## config.mk

```make
export PLATFORM = asap7
export DESIGN_NAME = addsub_serial
export DESIGN_NICKNAME = d
export VERILOG_FILES = /design/src/rtl/addsub_serial.sv
export SDC_FILE = /design/constraint.sdc
export NUM_CORES = 1
export LEC_CHECK = 0
export BUFFER_PORTS_ARGS = -buffer_cell BUFx2_ASAP7_75t_R
export CAP_MARGIN = 40
export CORE_MARGIN = 1
export CORE_UTILIZATION = 62
export CORNER = TC
export CTS_BUF_LIST = BUFx8_ASAP7_75t_R BUFx16f_ASAP7_75t_R
export CTS_CLUSTER_DIAMETER = 5
export DETAILED_ROUTE_END_ITERATION = 10
export GPL_ROUTABILITY_DRIVEN = 0
export PLACE_DENSITY = 0.89
export SETUP_SLACK_MARGIN = 10.0
export SLEW_MARGIN = 20
export SYNTH_ARGS = -nofsm -noshare
export SYNTH_HDL_FRONTEND = slang
export SYNTH_SLANG_ARGS = --single-unit
```

## constraint.sdc

```tcl
# times in ps, capacitances in fF
create_clock -name clk -period 620 [get_ports clk]
set_input_delay 31 -clock clk [delete_from_list [all_inputs] [get_ports clk]]
set_output_delay 31 -clock clk [all_outputs]
set_load 0.5 [all_outputs]
```

## src/rtl/addsub_serial.sv

```systemverilog
// addsub_serial: digit-serial adder/subtractor with accumulate mode, carry/overflow flags
// and a one-cycle done pulse, driven through a start/ready/busy handshake.
module addsub_serial #(
  parameter int WIDTH = 16,
  parameter int DIGIT = 4
) (
  input  logic             clk,
  input  logic             rst,
  input  logic             start,
  input  logic             op,
  input  logic             acc,
  input  logic [WIDTH-1:0] a,
  input  logic [WIDTH-1:0] b,
  output logic             ready,
  output logic             busy,
  output logic [WIDTH-1:0] y,
  output logic             carry,
  output logic             ovf,
  output logic             done
);
  localparam int STEPS = WIDTH / DIGIT;
  localparam int CW = STEPS > 1 ? $clog2(STEPS) : 1;
  typedef enum logic {IDLE, RUN} state_t;
  state_t r_state, w_next;
  logic [WIDTH-1:0] r_a, r_b, r_res, w_res;
  logic [CW-1:0] r_cnt;
  logic r_c, r_amsb, r_bmsb, w_go, w_last;
  logic [DIGIT:0] w_dsum;
  always_comb begin
    w_go = r_state == IDLE && start && ready;
    w_last = r_state == RUN && r_cnt == CW'(STEPS - 1);
    w_next = w_go ? RUN : w_last ? IDLE : r_state;
    w_dsum = {1'b0, r_a[DIGIT-1:0]} + {1'b0, r_b[DIGIT-1:0]} + {{DIGIT{1'b0}}, r_c};
    w_res = WIDTH'({w_dsum[DIGIT-1:0], r_res} >> DIGIT);
  end
  always_ff @(posedge clk or negedge rst)
    if (!rst) r_state <= IDLE;
    else r_state <= w_next;
  // operand MSBs are kept separately because r_a/r_b are shifted away during RUN
  always_ff @(posedge clk or negedge rst) begin
    if (!rst) begin
      ready  <= 1'b0;
      busy   <= 1'b0;
      done   <= 1'b0;
      y      <= '0;
      carry  <= 1'b0;
      ovf    <= 1'b0;
      r_a    <= '0;
      r_b    <= '0;
      r_res  <= '0;
      r_cnt  <= '0;
      r_c    <= 1'b0;
      r_amsb <= 1'b0;
      r_bmsb <= 1'b0;
    end else begin
      ready <= w_next == IDLE;
      busy  <= w_next == RUN;
      done  <= w_last;
      if (w_go) begin
        r_a    <= acc ? y : a;
        r_b    <= op ? ~b : b;
        r_c    <= op;
        r_cnt  <= '0;
        r_amsb <= acc ? y[WIDTH-1] : a[WIDTH-1];
        r_bmsb <= op ? ~b[WIDTH-1] : b[WIDTH-1];
      end else if (r_state == RUN) begin
        r_a   <= r_a >> DIGIT;
        r_b   <= r_b >> DIGIT;
        r_c   <= w_dsum[DIGIT];
        r_res <= w_res;
        r_cnt <= r_cnt + 1'b1;
        if (w_last) begin
          y     <= w_res;
          carry <= w_dsum[DIGIT];
          ovf   <= (r_amsb == r_bmsb) && (w_res[WIDTH-1] != r_amsb);
        end
      end
    end
  end
endmodule

```

==> Yosys cells after proc, flatten, opt, wreduce, memory -nomap -nowiden <==
Cells that the tools add are included.
{ "op_classes": {"muxes": 14, "n_bitwise": 5, "add_sub_neg": 3, "reduce_logical": 7, "n_eq_ne": 3} }
{ "op_table": {"columns": ["operator", "count"], "rows": [
  ["16-bit two-way mux", 6],
  ["16-bit inverter", 1],
  ["1-bit two-way mux", 6],
  ["4-bit by 4-bit adder with 5-bit output", 1],
  ["5-bit by 1-bit adder with 5-bit output", 1],
  ["1-bit logical AND", 4],
  ["2-bit two-way mux", 2],
  ["1-bit inverter", 4],
  ["3-bit AND reduction", 1],
  ["2-bit by 1-bit adder with 2-bit output, second input constant", 1],
  ["2-bit == test, second input constant", 1],
  ["2-bit AND reduction", 1],
  ["2-bit nonzero test", 1],
  ["1-bit == test", 1],
  ["1-bit != test", 1]
]} }
{ "word_totals": {"reg_bits": 74, "wordCells": 45} }

==> Depth between registers and ports, before layout <==
Gate-level depths: netlist of the first run.
{ "depth": {"depth_word": 5, "mapped_depth": 7, "depth_no_buf": 7} }

==> Worst setup path before layout of the first run <==
Ideal clock, no wire load.
{ "synth_path": {"path_kind": "register -> register", "startpoint": "register r_b[0]", "endpoint": "register r_res[14]", "stages_incl_launch_ff": 8, "period_less_slack_ps": 276.1, "setup_slack_ps": 343.9, "t_arrival_ps": 256.6, "path_cell_list": "DFFASRHQNx1 -> INVx1 -> FAx1 -> FAx1 -> XNOR2x2 -> XNOR2x2 -> NOR2x1 -> AO21x1"} }
{ "synth_between": {"elab_chain_len": 2} }
{ "synth_lines": {"columns": ["item", "line", "text"], "rows": [
  ["from (decl)", "25", "logic [WIDTH-1:0] r_a, r_b, r_res, w_res;"],
  ["from (signal assigned)", "61", "r_b <= op ? ~b : b;"],
  ["from (signal assigned)", "68", "r_b <= r_b >> DIGIT;"],
  ["4-bit by 4-bit adder with 5-bit output", "33", "w_dsum = {1'b0, r_a[DIGIT-1:0]} + {1'b0, r_b[DIGIT-1:0]} + {{DIGIT{1'b0}}, r_c};"],
  ["5-bit by 1-bit adder with 5-bit output", "33", null],
  ["to (signal assigned)", "70", "r_res <= w_res;"],
  ["to (decl)", "25", null]
]} }
No other way between the ends.
A chain may end at the register's enable or synchronous reset.

==> Worst setup path in the final report of the first run <==
{ "layout_path": {"startpoint": "register busy", "endpoint": "output busy"} }
{ "layout_lines": {"columns": ["item", "line", "text"], "rows": [
  ["from (decl)", "15", "output logic busy,"],
  ["from (signal assigned)", "43", "busy <= 1'b0;"],
  ["from (signal assigned)", "57", "busy <= w_next == RUN;"]
]} }
No word-level cell between the ends.

==> impl_results.md, run 1 <==
- Chip Width: 11.1 um
- Outcome: complete, no violations
- Pre-CTS setup slack: 257 ps
- Fin. Hold Viols: 0
- Antenna-violating nets left: 0
- Starting Density: 64.1%
- P_leak: 40.3 nW
- Drt total wl: 992 um
- Setup WS post-layout: 243 ps
- YS warnings: 1
- Seq/Total Area, Yosys: between 50% and 60%
- Kind of critical path: register to output port
- FF+latch count, synth: 70
- Fraction of final layout cells sized beyond drive strength 1: between 30 and 40%
- Slew @ Worst Pin: 182 ps
- Synth area leaders: DFFASRHQNx1 51%, AO222x2 8.1%, OA21x2 6.1%
- Number of gates resized after cts: 0
- Worst Path Max Fanout: 37
- Unrepaired setup endpoints after global routing: no
- Clk buf depth: 2
- M3 wire length: slightly above 500 um
- Minimum clock period: 377 ps
- First-pass GRT wire length: 1.61 mm
- Worst setup SP type: register
- CTS Buf Count: 9
- N_diodes: 0
- Clock sinks: 70
- Vias in the first global route: 3332
- Gr ovfl total: 0
- DRT Pass-1 Iters: 4
- Mapped Area: 51.8 um2
- Post-Layout Cell Count: around 520
- Largest net degree at the start of global routing: 38
- Post-synth top area cell: DFFASRHQNx1
- Fmax: 2660 MHz
- Power, Total: 0.606 mW
- Root Driver: BUFx8
- DRC viols: 0
- Iter 0 DRT Violations: 117
- Later-pin clock latency in the skew report: 53 ps
- CP endpoint kind: output port
- Rel. slew slack: 43.1%
- Clock skew: 2.86 ps
- Most frequent cells in the layout: 70 x DFFASRHQNx1, 70 x TIEHIx1, 62 x INVx1
- Site Rows: 33
- Clock Pin Slew Worst Setup and Hold Paths: 16 ps
- CORE AREA: 80.8 um2
- Synth top area share: about 51%
- Netlist cell types: 30
- Nets: 492
- Port bufs: 57
- Final TNS setup: 0 ps
- Die ar.: approximately 120 um2
- Fill cell count: 353
- Estimated wirelength of the detail-placed design: 736 um
- Hold Slack: 6.51 ps
- Max_cap viols: 0
- Routed length on M4: 113 um
- Vias: 3567
- Worst Hold Class: input port to async pin
- CP required: 589 ps
- Peak supply drop: 0.00258 V
- Wirelength per Cell: between 1.5 and 2 um
- Power per standard cell area: 9730 mW/mm2
- Via density: about 6.8
- Final Cycle Share: 60.7%
- CTS tree: done
- DRT M2 WL: roughly 300 um
- Max Transition Viols Final: 0
- Mean area per synthesized cell: 0.156 um2
- Io pins: 58
- CTS H-tree depth: 3
- Total track usage: 10.4%
- Worst endpoint data arrival time: around 350 ps
- Mapped Cells: 332
- Die Ht: 11.1 um
- Setup violators final: 0
- # placed instances: just over 500
- Area delta synth->final: 20.3%
state kept, by name (all words and copies together) (netlist names):
signal  flops
r_cnt       2
r_bmsb      1
busy        1
r_c         1
done        1
r_a        16
r_b        16
y          16
r_amsb      1
r_res      12
ready       1
carry       1
ovf         1
routing by layer:
metal / up-vias / GRT usage [%] / share of wire [%]
M4: 61 / 2.09 / 11
M1: 1268 / - / -
M3: 307 / 22.0 / 52
M2: 1931 / 22.2 / 31
M5: 0 / 4.58 / 5.7
M7: - / 0 / 0
M6: 0 / 0 / 0
worst max-delay path, cell delays in order, from the launching register on:
cell and delay, ps:
DFFASRHQNx1 133, INVx2 103, BUFx2 47
kinds of logic (layout without fill, tap and decap cells):
logic type      Yosys count  in the layout  synth area share, %
simple gates             60             60                 10.3
fa+ha+maj                 5              5                 1.55
compound gates           92             92                 22.3
buf+inv                  85            142                 8.66
flops                    70             70                 51.2
xor+xnor                 19             19                 5.88
other cells               1             70               0.0844
per-stage QoR:
step	area (um2)	util [%]
global route	62.3	77.1
CTS	62.3	77.1
floorplan	54.9	-
detailed placement	60.1	74.3
global placement	59.4	73.5
finish	62.3	77.1
synth_stat cells:
cell         instances
DFFASRHQNx1         70
INVx1               62
OA21x2              31
NAND2x1             30
AO222x2             24
AND2x2              18
XOR2x2              14
AO21x1              13
BUFx2               11
AOI21x1             10
BUFx3                9
AO22x1               7
XNOR2x2              5
MAJx2                3
NOR2x1               3
OR3x1                3
FAx1                 2
INVx2                2
OAI21x1              2
OAI22x1              2
OR2x2                2
AND3x1               1
AND3x2               1
AO221x2              1
AOI211x1             1
INVx3                1
NOR3x1               1
OA211x2              1
OR3x2                1
TIEHIx1              1
power breakdown:
part	internal, mW	switching [mW]	leakage, nW	total [mW]
clock	0.0581	0.0511	2.85	0.109
sequential	0.198	0.0470	11.5	0.245
combinational	0.130	0.122	25.9	0.252
final timing paths:
kind / start / to / slack [ps] / depth (start not counted)
hold / removal: rst / r_res[9] / 7 / 3
max in group asynchronous: rst / r_b[1] / 525 / 5
hold reg to reg: r_b[15] / r_b[15] / 60 / 1
setup / recovery: busy / busy / 243 / 2
min in group clk: b[15] / r_b[15] / 10 / 3
setup reg to reg: busy / ready / 251 / 4
layout make-up:
cell class / count / area (um2) / share of cell area, %
flip-flops and latches: 70 / 26.5 / 42.6
multi-input cells: 176 / 20.8 / 33.3
repair buffers: 61 / 4.96 / 7.95
tie cells: 70 / 3.06 / 4.91
inverters: 65 / 2.90 / 4.65
well taps: 66 / 1.92 / 3.09
clock buffers: 10 / 1.75 / 2.81
clock inverters: 6 / 0.437 / 0.702
repair_timing:
item	in CTS	in global routing
hold endpoints to repair	14	0
hold buffers	1	0
setup buffers	0	0
Power figures use the tool's default switching activity.
==> run 2, diff against run 1 <==
--- a/config.mk
+++ b/config.mk
@@ -8,13 +8,13 @@
 export BUFFER_PORTS_ARGS = -buffer_cell BUFx2_ASAP7_75t_R
 export CAP_MARGIN = 40
 export CORE_MARGIN = 1
-export CORE_UTILIZATION = 62
+export CORE_UTILIZATION = 52
 export CORNER = TC
 export CTS_BUF_LIST = BUFx8_ASAP7_75t_R BUFx16f_ASAP7_75t_R
 export CTS_CLUSTER_DIAMETER = 5
 export DETAILED_ROUTE_END_ITERATION = 10
 export GPL_ROUTABILITY_DRIVEN = 0
-export PLACE_DENSITY = 0.89
+export PLACE_DENSITY = 0.8
 export SETUP_SLACK_MARGIN = 10.0
 export SLEW_MARGIN = 20
 export SYNTH_ARGS = -nofsm -noshare
==> constraint.sdc (replaced) <==
# times in ps, capacitances in fF
create_clock -name clk -period 323 [get_ports clk]
set_input_delay 16.15 -clock clk [delete_from_list [all_inputs] [get_ports clk]]
set_output_delay 16.15 -clock clk [all_outputs]
set_load 0.5 [all_outputs]
==> run 2 against run 1 <==
- sequential power grew 89%
- non-clock buffer count rose by 5
- first-iteration DRC count is 5.1% lower
- design area rose by 0.37%
- sequential share of layout area fell by 0.16 points
- worst setup slack lost 210 ps
- via count decreased by 0.48%
- combinational power rose by 98%
- cell count increased by 2.1%
- critical endpoint is now y[14]
- largest cell class unchanged
==> impl_results.md, run 2 (synthesized netlist as in run 1, its figures left out) <==
- Drt total wl: 993 um
- N_diodes: 0
- Fraction of final layout cells sized beyond drive strength 1: 40.0%
- Cells along the critical path: INVx1, FAx1, FAx1, XNOR2x2, XNOR2x2, NOR2x1, AO21x1
- Clock Pin Slew Worst Setup and Hold Paths: between 15 and 20 ps
- Nets: 497
- Largest net degree at the start of global routing: 37
- Max_cap viols: 0
- Setup WS post-layout: 30.5 ps
- Estimated wirelength of the detail-placed design: 725 um
- CTS Buf Count: 9
- Chip Width: 12.0 um
- CTS H-tree depth: 3
- Regs by FF count: r_a (16), r_b (16), y (16)
- Kind of critical path: register to register
- CORE AREA: 96.6 um2
- Setup violators final: 0
- Io pins: 58
- Peak supply drop: 0.00501 V
- Starting Density: 53.7%
- Final Cycle Share: about nine tenths
- Port bufs: 57
- DRC viols: 0
- Unrepaired setup endpoints after global routing: no
- Dpl cell area: 60.1 um2
- Gr ovfl total: 0
- Most frequent cells in the layout: 70 x DFFASRHQNx1, 70 x TIEHIx1, 63 x INVx1
- Vias in the first global route: 3276
- # placed instances: 515
- CTS tree: done
- Later-pin clock latency in the skew report: around 53 ps
- First-pass GRT wire length: 1.62 mm
- Site Rows: 36
- Pre-CTS setup slack: 32.9 ps
- Max Transition Viols Final: 0
- Power per standard cell area: 18700 mW/mm2
- Crit path buf inv count: 1
- Antenna-violating nets left: 0
- Total track usage: 8.59%
- Root Driver: BUFx8
- Clock sinks: 70
- Worst setup SP type: register
- CP top delay family: adder cells
- Clock skew: 3.00 ps
- P_leak: 40.2 nW
- Fmax: 3420 MHz
- CP endpoint kind: register
- Worst Path Max Fanout: 4
- Minimum clock period: between 200 and 300 ps
- Vias: between 3000 and 4000
- Die ar.: roughly 140 um2
- CP required: 358 ps
- Worst endpoint data arrival time: 327 ps
- Finished Cell Area: about 63 um2
- Outcome: complete, no violations
- Via density: 6.64
- Fill cell count: 476
- Fin. Hold Viols: 0
- Power, Total: about 1.2 mW
- DRT Pass-1 Iters: 4
- Die Ht: between 10 and 15 um
- Number of gates resized after cts: 0
- Slew @ Worst Pin: ~160 ps
- Wirelength per Cell: roughly 1.9 um
- Area delta synth->final: 20.7%
- Final TNS setup: 0 ps
- Slowest CP cell: DFFASRHQNx1
- Iter 0 DRT Violations: 111
- Worst Hold Class: input port to async pin
- Slowest cell delay on critical path: 61 ps
- Rel. slew slack: 48.9%
- Clk buf depth: 2
- Post-Layout Cell Count: 535
[run 2: area by class of cell]
type | count | area [um2] | share of cell area [%]
clock inverters | 6 | 0.452 | 0.722
clock buffers | 10 | 1.75 | 2.80
flip-flops and latches | 70 | 26.5 | 42.4
inverters | 65 | 2.90 | 4.64
repair buffers | 66 | 5.00 | 7.99
multi-input cells | 176 | 20.8 | 33.2
well taps | 72 | 2.10 | 3.36
tie cells | 70 | 3.06 | 4.89
[run 2: path summary, 6_finish.rpt]
path / cells after the start / startpoint / slack [ps] / endpoint
max: 7 / r_b[0] / 30 / y[14]
min: 2 / rst / 2 / y[4]
max reg2reg: 7 / r_b[0] / 30 / y[14]
min reg2reg: 1 / r_b[15] / 57 / r_b[15]
max in group asynchronous: 3 / rst / 215 / r_b[2]
min in group clk: 3 / a[12] / 3 / r_a[12]
[run 2: worst register-to-register path: cells and delay by family, from the launching register on]
family	cells	stage delay, ps
and+or+nand+nor	1	11
buffers and inverters	1	18
adders and majority gates	2	93
xor gates and xnor gates	2	77
DFF	1	61
AOI/OAI and AO/OA	1	16
[run 2: per-stage QoR]
| stage | utilization (%) | hold WS [ps] |
|---|---|---|
| final | 64.8 | 1.82 |
| after floorplan | - | -5.01 |
| after CTS | 64.7 | 0.950 |
| after detailed placement | 62.2 | 48.0 |
| after global placement | 62.2 | 47.1 |
| after global routing | 64.8 | 0.203 |
[run 2: report_power, final]
| part | internal, mW | switching (mW) | total (mW) | leakage [nW] |
|---|---|---|---|---|
| registers | 0.381 | 0.0812 | 0.462 | 11.5 |
| clock network | 0.112 | 0.0984 | 0.211 | 2.87 |
| logic | 0.255 | 0.243 | 0.498 | 25.8 |
| total | 0.748 | 0.422 | 1.17 | 40.2 |
[run 2: repair_timing]
action,CTS,global route
setup buffers,0,0
setup endpoints to repair,0,0
endpoints found under the hold margin,36,1
hold buffers,3,1
[run 2: per-layer routing]
layer  GRT usage [%]  wire length, um
M6                 0                0
M5              4.04               59
M4              1.85               98
M3              16.1              478
M2              20.5              356
M7                 0                0
==> run 3, diff against run 2 <==
--- a/config.mk
+++ b/config.mk
@@ -7,7 +7,7 @@
 export LEC_CHECK = 0
 export BUFFER_PORTS_ARGS = -buffer_cell BUFx2_ASAP7_75t_R
 export CAP_MARGIN = 40
-export CORE_MARGIN = 1
+export CORE_MARGIN = 2
 export CORE_UTILIZATION = 52
 export CORNER = TC
 export CTS_BUF_LIST = BUFx8_ASAP7_75t_R BUFx16f_ASAP7_75t_R
==> run 3 against run 2 <==
- the run now ends with negative hold slack unresolved
- via count increased by 1.4%
- die area increased by 36%
- power increased by 0.46%
- wire length increased by 7.5%
- first-iteration DRC count increased by 41%
- critical path depth unchanged
- non-clock buffer count decreased by 4
- combinational power decreased by 1%
- hold slack got worse by 5.6 ps
- clock-buffer cell count increased by 2
- global-route usage decreased by 1.9 points
- critical path type unchanged
- largest cell class unchanged
==> impl_results.md, run 3 (synthesized netlist as in run 1, its figures left out) <==
- Slowest cell delay on critical path: 59 ps
- Clock Pin Slew Worst Setup and Hold Paths: 16 ps
- Die ar.: 196 um2
- First-pass GRT wire length: 1.68 mm
- CORE AREA: ~96 um2
- Port bufs: 57
- Worst Hold Class: input port to async pin
- Clock sinks: 70
- Clock Power Share: 18.8%
- DRT Pass-1 Iters: 4
- Max Transition Viols Final: 0
- Max_cap viols: 0
- Crit path buf inv count: 1
- CTS Buf Count: 9
- Iter 0 DRT Violations: approximately 160
- Estimated wirelength of the detail-placed design: 795 um
- Rel. slew slack: 52.0%
- Via density: 6.78
- Fmax: 3410 MHz
- Die Ht: 14.0 um
- Fin. Hold Viols: 3
- Net Sw Power: 0.415 mW
- Cells along the critical path: INVx1, FAx1, FAx1, XNOR2x2, XNOR2x2, NOR2x1, AO21x1
- Switching share of power: 35.3%
- Gr ovfl total: 0
- Clock skew: ~2.9 ps
- Vias: about 3600
- Clk buf depth: 2
- Area delta synth->final: 20.4%
- CP top delay family: adder cells
- CTS H-tree depth: 3
- Most frequent cells in the layout: 70 x DFFASRHQNx1, 70 x TIEHIx1, 63 x INVx1
- Starting Density: a little over half
- CTS tree: done
- N_diodes: 0
- CP required: 357 ps
- R2R Setup Slk: 30 ps
- Unrepaired setup endpoints after global routing: no
- Power per standard cell area: 18800 mW/mm2
- Nets: 493
- Number of gates resized after cts: 0
- Total track usage: 6.68%
- Peak supply drop: roughly 0.0057 V
- Slew @ Worst Pin: 154 ps
- Later-pin clock latency in the skew report: 53 ps
- Root Driver: BUFx8
- Chip Width: 14.0 um
- Postcts setup bufs: 0
- Fraction of final layout cells sized beyond drive strength 1: 39.4%
- Worst setup SP type: register
- Sequential cell fraction of total power: about two fifths
- Setup violators final: 0
- Wirelength per Cell: 2.01 um
- Kind of critical path: register to register
- DRC viols: 0
- FF-to-FF path depth: 7
- Regs by FF count: r_a (16), r_b (16), y (16)
- Critical R2R Launch: r_b[0]
- Reg2Reg Capture Point: y[14]
- Post-CTS Hold Buffers: 2
- Comb power frac: 41.9%
- CP endpoint kind: register
- Final Cycle Share: between 90% and 100%
- Hold Slack: -3.82 ps
- Largest net degree at the start of global routing: 41
- Drt total wl: 1.07 mm
- Site Rows: 36
- Pint: 0.761 mW
- Slowest CP cell: DFFASRHQNx1
- Power, Total: ~1.2 mW
- Vias in the first global route: 3301
- Antenna-violating nets left: 0
- Worst Path Max Fanout: 4
- Io pins: 58
- Minimum clock period: approximately 290 ps
- P_leak: 40.0 nW
- Outcome: complete, but fails checks
- Worst endpoint data arrival time: 327 ps
- Final TNS setup: 0 ps
- Fill cell count: 520
- Failing checks: negative hold slack
## run 3: cell count changes in the layout (fill, tap and decap cells not counted), sizes merged
cell  before  now
INV       71   69
BUF       76   74
## run 3: through the flow
stage	worst slack (ps)	utilization [%]	cells	area (um2)
final	29.7	65.0	531	62.4
after global routing	20.9	65.0	531	62.4
after CTS	31.3	65.0	531	62.4
after detailed placement	33.3	62.4	513	59.9
after global placement	39.5	62.4	513	59.9
after floorplan	46.9	-	401	54.9
## run 3: cell type report
cell class	instances	area [um2]	share of cell area [%]
inverters	65	2.90	4.65
well taps	72	2.10	3.37
multi-input cells	176	20.8	33.3
clock inverters	4	0.248	0.397
repair buffers	62	4.68	7.50
flip-flops and latches	70	26.5	42.5
tie cells	70	3.06	4.91
clock buffers	12	2.10	3.37
## run 3: worst register-to-register path, delay by kind of cell, from the launching register on
kind,cells,stage delay [ps]
AO/OA/AOI/OAI,1,17
buffers and inverters,1,17
XOR/XNOR,2,76
AND/OR/NAND/NOR,1,11
adder cells (fa/ha/maj),2,95
flip-flops,1,59
## run 3: worst max path at each step
stage          slack (ps)   start        end  cells after the start
2_1_floorplan          47  r_b[0]  r_res[14]                      7
3_3_place_gp           40  r_b[0]      y[14]                      7
3_5_place_dp           33  r_b[0]      y[14]                      7
4_1_cts                31  r_b[0]      y[14]                      7
5_1_grt                21  r_b[0]      y[14]                      7
6_report               30  r_b[0]      y[14]                      7
## run 3: metal layers
layer / track usage [%] / wire length [um] / vias to the layer above
M1: - / - / 1270
M2: 14.9 / 371 / 2014
M3: 12.9 / 517 / 248
M4: 1.48 / 101 / 67
M5: 3.54 / 77 / 2
M6: 0 / 0 / 0
M7: 0 / 0 / -
## run 3: power groups by stage
| stage | sequential (mW) | clock [mW] | combinational [mW] |
|---|---|---|---|
| finish | 0.463 | 0.221 | 0.492 |
| global placement | 0.465 | 0 | 0.488 |
| floorplan | 0.452 | 0 | 0.412 |
| global route | 0.468 | 0.229 | 0.521 |
| CTS | 0.462 | 0.221 | 0.496 |
| detailed placement | 0.466 | 0 | 0.494 |
